<file path="src/rtl/multicore_dmem_arbiter.sv">
// Round-robin arbiter that serialises per-core load/store requests onto one
// data-memory port and returns a one-cycle acknowledge plus read data.
module multicore_dmem_arbiter #(
  parameter int NUM_CORES = 4,
  parameter int DATA_W    = 16,
  parameter int ADDR_W    = 16,
  parameter int MEM_LAT   = 1
) (
  input  logic                          clk,
  input  logic                          rst_n,
  input  logic [NUM_CORES*ADDR_W-1:0]   core_addr,
  input  logic [NUM_CORES*DATA_W-1:0]   core_wdata,
  input  logic [NUM_CORES-1:0]          core_rd,
  input  logic [NUM_CORES-1:0]          core_wr,
  output logic [NUM_CORES-1:0]          core_ack,
  output logic [DATA_W-1:0]             core_rdata,
  output logic [ADDR_W-1:0]             mem_addr,
  output logic [DATA_W-1:0]             mem_wdata,
  output logic                          mem_rd,
  output logic                          mem_wr,
  input  logic [DATA_W-1:0]             mem_rdata,
  output logic                          conflict_err
);

  localparam int IDX_W = (NUM_CORES > 1) ? $clog2(NUM_CORES) : 1;
  localparam int CNT_W = $clog2(MEM_LAT + 1);

  typedef enum logic [1:0] {
    IDLE  = 2'd0,
    ISSUE = 2'd1,
    WAIT  = 2'd2,
    ACK   = 2'd3
  } state_t;

  state_t             state;
  logic [IDX_W-1:0]   rr_ptr;
  logic [IDX_W-1:0]   winner;
  logic [CNT_W-1:0]   lat_cnt;
  logic               op_wr;

  // Handshake: a core requests by holding rd or wr (with addr/wdata) high and
  // keeps everything stable until it sees its core_ack bit; it drops the
  // request at the edge that ends the ack cycle.
  logic [NUM_CORES-1:0] req;
  logic                 found;
  logic [IDX_W-1:0]     pick;

  assign req = core_rd | core_wr;

  // Search starts just past the previous winner so it gets lowest priority.
  always_comb begin
    int sum;
    logic [IDX_W-1:0] idx;
    found = 1'b0;
    pick  = '0;
    sum   = 0;
    idx   = '0;
    for (int k = 1; k <= NUM_CORES; k++) begin
      sum = int'(rr_ptr) + k;
      if (sum >= NUM_CORES) sum = sum - NUM_CORES;
      idx = sum[IDX_W-1:0];
      if (!found && req[idx]) begin
        found = 1'b1;
        pick  = idx;
      end
    end
  end

  always_ff @(posedge clk or negedge rst_n) begin
    if (!rst_n) begin
      state        <= IDLE;
      rr_ptr       <= IDX_W'(NUM_CORES - 1);
      winner       <= '0;
      lat_cnt      <= '0;
      op_wr        <= 1'b0;
      core_ack     <= '0;
      core_rdata   <= '0;
      mem_addr     <= '0;
      mem_wdata    <= '0;
      mem_rd       <= 1'b0;
      mem_wr       <= 1'b0;
      conflict_err <= 1'b0;
    end else begin
      case (state)
        IDLE: begin
          if (found) begin
            winner    <= pick;
            rr_ptr    <= pick;
            mem_addr  <= core_addr[pick*ADDR_W +: ADDR_W];
            mem_wdata <= core_wdata[pick*DATA_W +: DATA_W];
            // A core raising both rd and wr is served as a write.
            op_wr     <= core_wr[pick];
            mem_wr    <= core_wr[pick];
            mem_rd    <= ~core_wr[pick];
            if (core_rd[pick] && core_wr[pick]) conflict_err <= 1'b1;
            state     <= ISSUE;
          end
        end
        ISSUE: begin
          mem_rd  <= 1'b0;
          mem_wr  <= 1'b0;
          lat_cnt <= CNT_W'(MEM_LAT);
          state   <= WAIT;
        end
        WAIT: begin
          if (lat_cnt == CNT_W'(1)) begin
            if (!op_wr) core_rdata <= mem_rdata;
            core_ack <= NUM_CORES'(1) << winner;
            lat_cnt  <= '0;
            state    <= ACK;
          end else begin
            lat_cnt <= lat_cnt - CNT_W'(1);
          end
        end
        ACK: begin
          core_ack <= '0;
          state    <= IDLE;
        end
        default: state <= IDLE;
      endcase
    end
  end

endmodule

</file>
<file path="config.mk">
export PLATFORM = asap7
export DESIGN_NAME = multicore_dmem_arbiter
export DESIGN_NICKNAME = d
export VERILOG_FILES = /design/src/rtl/multicore_dmem_arbiter.sv
export SDC_FILE = /design/constraint.sdc
export NUM_CORES = 1
export LEC_CHECK = 0
export BUFFER_PORTS_ARGS = -buffer_cell BUFx2_ASAP7_75t_R
export CORE_MARGIN = 1.5
export CORE_UTILIZATION = 30
export CORNER = BC
export CTS_BUF_LIST = BUFx4_ASAP7_75t_R BUFx8_ASAP7_75t_R
export CTS_CLUSTER_SIZE = 24
export DETAILED_ROUTE_END_ITERATION = 10
export PLACE_DENSITY = 0.59
export SETUP_SLACK_MARGIN = 30.0
export SYNTH_ARGS = -nofsm -noshare
export SYNTH_HDL_FRONTEND = slang
export SYNTH_SLANG_ARGS = --single-unit
</file>
<file path="constraint.sdc">
# times in ps, capacitances in fF
create_clock -name clk -period 480 [get_ports clk]
set_input_delay 48 -clock clk [delete_from_list [all_inputs] [get_ports clk]]
set_output_delay 48 -clock clk [all_outputs]
set_load 2 [all_outputs]
</file>
# Word level (Yosys, flattened, before mapping)
# Index checks and enable logic that the tools add are counted.
# totals
output_inout_bits	55
register_bits	63
word_cells	93
inputBits	154
# classes
n_reduce_logical	17
n_lt_le_gt_ge	9
mux	35
eq_ne	5
n_bitwise	3
shifts	3
add_sub_neg	9
# ops
operator	n
$shiftx 64x7->16	2
$mux 2	10
$lt 2x3->1 const B	5
$mux 1	13
$bmux 1 s2	6
$ge 3x3->1 const B	3
$pmux 2 s4	1
$pmux 4 s2	1
$reduce_and 2->1	4
$sub 2x1->2 const B	4
$add 2x2->3 const B	2
$pmux 1 s2	3
$reduce_and 3->1	2
$reduce_bool 2->1	3
$add 2x3->4 const B	1
$eq 2x2->1 const B	2
$ge 4x3->1 const B	1
$logic_and 1x1->1	4
$mux 4	1
$ne 2x2->1 const B	2
$or 4x4->4	1
$shl 1x2->4 const A	1
$add 2x1->3 const B	1
$logic_not 1->1	3
other kinds (4)	5

# Longest topological paths before layout
# logic_depth
word_depth	20
mapped_depth	8

# Worst setup path after synthesis
# Ideal clock, no wire load.
# synth_path
kind	input -> register
startpoint	in core_wr[2]
endpoint	reg mem_addr[10]
arrival_time_ps	208.4
setup_ps	15.6
n_path_buf	2
path_stages	8
path_slack_ps	256.0
path_cell_list	OR4x1 > OR5x1 > NAND2x2 > OR2x2 > BUFx6f > BUFx12f > AOI211x1 > AOI221x1
# synth_via
elab_chain_len	14
word_cells_on_any_way	25
# synth_lines
element	line	rtl
start, declared	14	input logic [NUM_CORES-1:0] core_wr,
$or 4x4->4 *	48	assign req = core_rd | core_wr;
$bmux 1 s2	62	if (!found && req[idx]) begin
$mux 1 (not written as such)	62	
$mux 1	62	
$logic_not 1->1	62	
$logic_and 1x1->1	62	
$mux 1	62	
$logic_not 1->1	62	
$logic_and 1x1->1	62	
$mux 1	62	
$logic_not 1->1	62	
$logic_and 1x1->1	62	
$mux 2 or $mux 1 (tied branches)	62	
$shiftx 64x7->16 or $reduce_and 2->1 (tied branches)	--	
end signal, assigned	89	mem_addr <= core_addr[pick*ADDR_W +: ADDR_W];
end, declared	17	output logic [ADDR_W-1:0] mem_addr,
# Mark *: on every way between the ends. The rest lies on a longest branch, timed or not. The select of a mux whose other input is x is not followed.
# A chain may end at the register's enable or synchronous reset.

# Final worst setup path
# layout_path
startpoint	reg rr_ptr[1]
endpoint	reg mem_wdata[1]
# layout_via
elab_chain_len	16
word_cells_on_any_way	40
# layout_lines
element	line	rtl
start, declared	36	logic [IDX_W-1:0] rr_ptr;
start signal, assigned	72	rr_ptr <= IDX_W'(NUM_CORES - 1);
start signal, assigned	88	rr_ptr <= pick;
$add 2x1->3	59	sum = int'(rr_ptr) + k;
$ge 3x3->1 or $sub 2x1->2 (tied branches)	60	if (sum >= NUM_CORES) sum = sum - NUM_CORES;
$mux 2	60	
$bmux 1 s2	62	
$mux 1 (not written as such)	62	
$mux 1	62	
$logic_not 1->1	62	
$logic_and 1x1->1	62	
$mux 1	62	
$logic_not 1->1	62	
$logic_and 1x1->1	62	
$mux 1	62	
$logic_not 1->1	62	
$logic_and 1x1->1	62	
$mux 2 or $mux 1 (tied branches)	62	
$shiftx 64x7->16 or $reduce_and 2->1 (tied branches)	--	
end signal, assigned	90	mem_wdata <= core_wdata[pick*DATA_W +: DATA_W];
end, declared	18	output logic [DATA_W-1:0] mem_wdata,
# Several ways; a longest one is shown, not always the timed one. The select of a mux whose other input is x is not followed.

==> results.yml <==
outcome:
  outcome: "finished clean"
cts:
  clock-sinks: 63
  cts.repair.resized: 0
  cts_max_level: 3
  postCtsHoldBufs: 0
  clk_path_buf_depth: 2
  cts_setup_buffers: 0
  cts_root_buf: "BUFx4"
  cts_buffers: 9
  cts_tree: "done"
  clk_latency_ps: 47
  clkTransAtPathRegs_ps: 18
sta:
  drv_slew: 0
  timing.hold.ws_ps: 11.1
  rsz0062_at_grt: "no"
  relSlewSlack_pct: 29.9
  setup_viol: 0
  hold_violations: 0
  fin_setup_tns_ps: 0
  skew_ps: 3.20
  fin_crit_sh_pct: 63.8
  max_slew.worst_pin.slew_ps: 224
  fmax_mhz: 3260
  fin_crit_ps: 306
final_layout:
  fin_cells: 787
  drive_gt1_share_pct: 41.5
  multi_input_area_sq_um: 30.0
  fin_nets: 834
  fillers: 1002
  regArea_sq_um: 23.9
  diodes: 0
  area_growth_pct: 32.7
global_routing:
  grt_max_degree: 69
  grt_first_pass_wirelength_mm: 2.73
  grt_usage_pct: 7.22
  grt_pass1_vias: 4939
  overflow: 0
logic_synthesis:
  yosys_warnings: 1
  synth.largest_area_cell: "DFFASRHQNx1"
  synthDistinctLibCells: 33
  synth_area_per_cell_sq_um: 0.137
  netlist_area_sq_um: 59.7
  synth_area_leaders: "DFFASRHQNx1 40%, AND3x1 9.7%, OA21x2 7.7%"
  yosysTopAreaCellShare_pct: 40.0
  ys_ff_latch: 63
  yosysSeqAreaShare_pct: 40.0
  synthCells: 435
worst_setup_path:
  critical_path_class: "register to register"
  cp.required_ps: 513
  cp-start-kind: "register"
  cp_max_fo: 48
  arrival_ps: 339
  endpoint_kind: "register"
route:
  drc: 0
  vias: 5282
  dr.pass1.iters: 4
  post_drt_wl_per_cell_microns: 2.27
  drt_iter0_markers: 118
  antenna_left: 0
  vias_per_cell: 6.71
  routed_wl_mm: 1.79
placement:
  io_buffer_count: 208
  hpwl_mm: 1.35
  gp_congestion: 0.548
  dp_cells: 771
power:
  total_power_mw: 1.36
  p_per_area_nw_per_um2: 17200
  vdd.ir_drop.worst_mv: 4.57
  p_leak_nw: 36.5
floorplan:
  die_area_sq_um: 293
  row_count: 51
  die_h_microns: 17.1
  io_pins: 209
  fp.dieW_microns: 17.1
  coreArea_sq_um: 194
  initial_core_util_pct: 30.8
min_path:
  hold_class: "input port to register"
job:
  drv_cap: 0
==> synth_stat cells (all sizes together) <==
| cell type | instances |
|---|---|
| AND3 | 66 |
| DFFASRHQN | 63 |
| INV | 62 |
| OA21 | 45 |
| AO21 | 43 |
| BUF | 38 |
| NOR2 | 22 |
| AO221 | 18 |
| AOI21 | 17 |
| AOI211 | 15 |
| AOI221 | 15 |
| AO32 | 6 |
| AO22 | 4 |
| AND2 | 3 |
| OR2 | 3 |
| NAND2 | 2 |
| OAI21 | 2 |
| XOR2 | 2 |
| AND4 | 1 |
| AOI22 | 1 |
| OA211 | 1 |
| OA22 | 1 |
| OAI22 | 1 |
| OR3 | 1 |
| OR4 | 1 |
| OR5 | 1 |
| TIEHI | 1 |
==> cell type report <==
class	instances	area share, %
inverters	62	3.42
tie cells	63	3.48
flip-flops and latches	63	30.1
repair buffers	210	19.4
well taps	102	3.75
clock inverters	6	0.662
clock buffers	10	1.38
multi-input cells	271	37.8
==> power breakdown <==
| group | leakage (nW) | total, mW | switching (mW) | internal (mW) |
|---|---|---|---|---|
| sequential | 7.30 | 0.409 | 0.0699 | 0.339 |
| combinational | 28.0 | 0.807 | 0.430 | 0.377 |
| clock | 1.23 | 0.144 | 0.0817 | 0.0620 |
| total | 36.5 | 1.36 | 0.582 | 0.779 |
==> cells in the final DEF, fill, tap and decap left out, types with 17 or more instances in the layout <==
master       count
NOR2x1          21
AOI21x1         17
OA21x2          45
AO221x1         18
AND3x1          66
BUFx2          208
DFFASRHQNx1     63
TIEHIx1         63
AO21x1          43
INVx1           62
==> metrics by stage <==
step                area (sq um)  utilization, %  worst slack [ps]
global route                79.2            40.8               160
global placement            77.6            40.0               163
finish                      79.2            40.8               174
CTS                         79.2            40.8               179
floorplan                   62.4               -               256
detailed placement          77.6            40.0               155
==> critical path, cell delays in order, from the launching register on <==
cell         delay, ps
DFFASRHQNx1         52
OA21x2              23
OAI21x1             39
NAND2x2             95
AOI211x1            41
AOI221x1            18
==> sequential cells by signal, summed over array words and instances, names as in the netlist <==
register	count
mem_wr	1
conflict_err	1
mem_wdata	16
core_rdata	16
mem_rd	1
core_ack	4
rr_ptr	2
op_wr	1
state	2
winner	2
lat_cnt	1
mem_addr	16
==> cells by family after synthesis <==
| logic type | count (synthesis) | share of synthesized area, % |
|---|---|---|
| AO/OA/AOI/OAI | 169 | 34.6 |
| buffers and inverters | 100 | 9.84 |
| XOR/XNOR | 2 | 0.537 |
| flip-flops | 63 | 40.0 |
| other | 1 | 0.0733 |
| AND/OR/NAND/NOR | 100 | 14.9 |
==> layer usage <==
metal | wire length (microns) | up-vias | track usage, %
M4 | 215 | 99 | 3.71
M5 | 99 | 0 | 2.85
M1 | - | 1978 | -
M6 | 0 | 0 | 0
M3 | 736 | 442 | 12.1
M2 | 734 | 2763 | 17.2
M7 | 0 | - | 0
==> final timing paths <==
check / start / to / slack, ps / cells past startpoint
min: mem_rdata[4] / core_rdata[4]$_DFFE_PN0P_ / 11 / 2
min in group asynchronous: rst_n / core_rdata[10]$_DFFE_PN0P_ / 44 / 1
min reg2reg: mem_rd$_DFFE_PN0P_ / mem_rd$_DFFE_PN0P_ / 40 / 1
max: rr_ptr[1]$_DFFE_PN1P_ / mem_wdata[1]$_DFFE_PN0P_ / 174 / 5
max in group asynchronous: rst_n / rr_ptr[1]$_DFFE_PN1P_ / 353 / 1
max reg2reg: rr_ptr[1]$_DFFE_PN1P_ / mem_wdata[1]$_DFFE_PN0P_ / 174 / 5
Note: power is estimated with default switching activity, not from simulation.
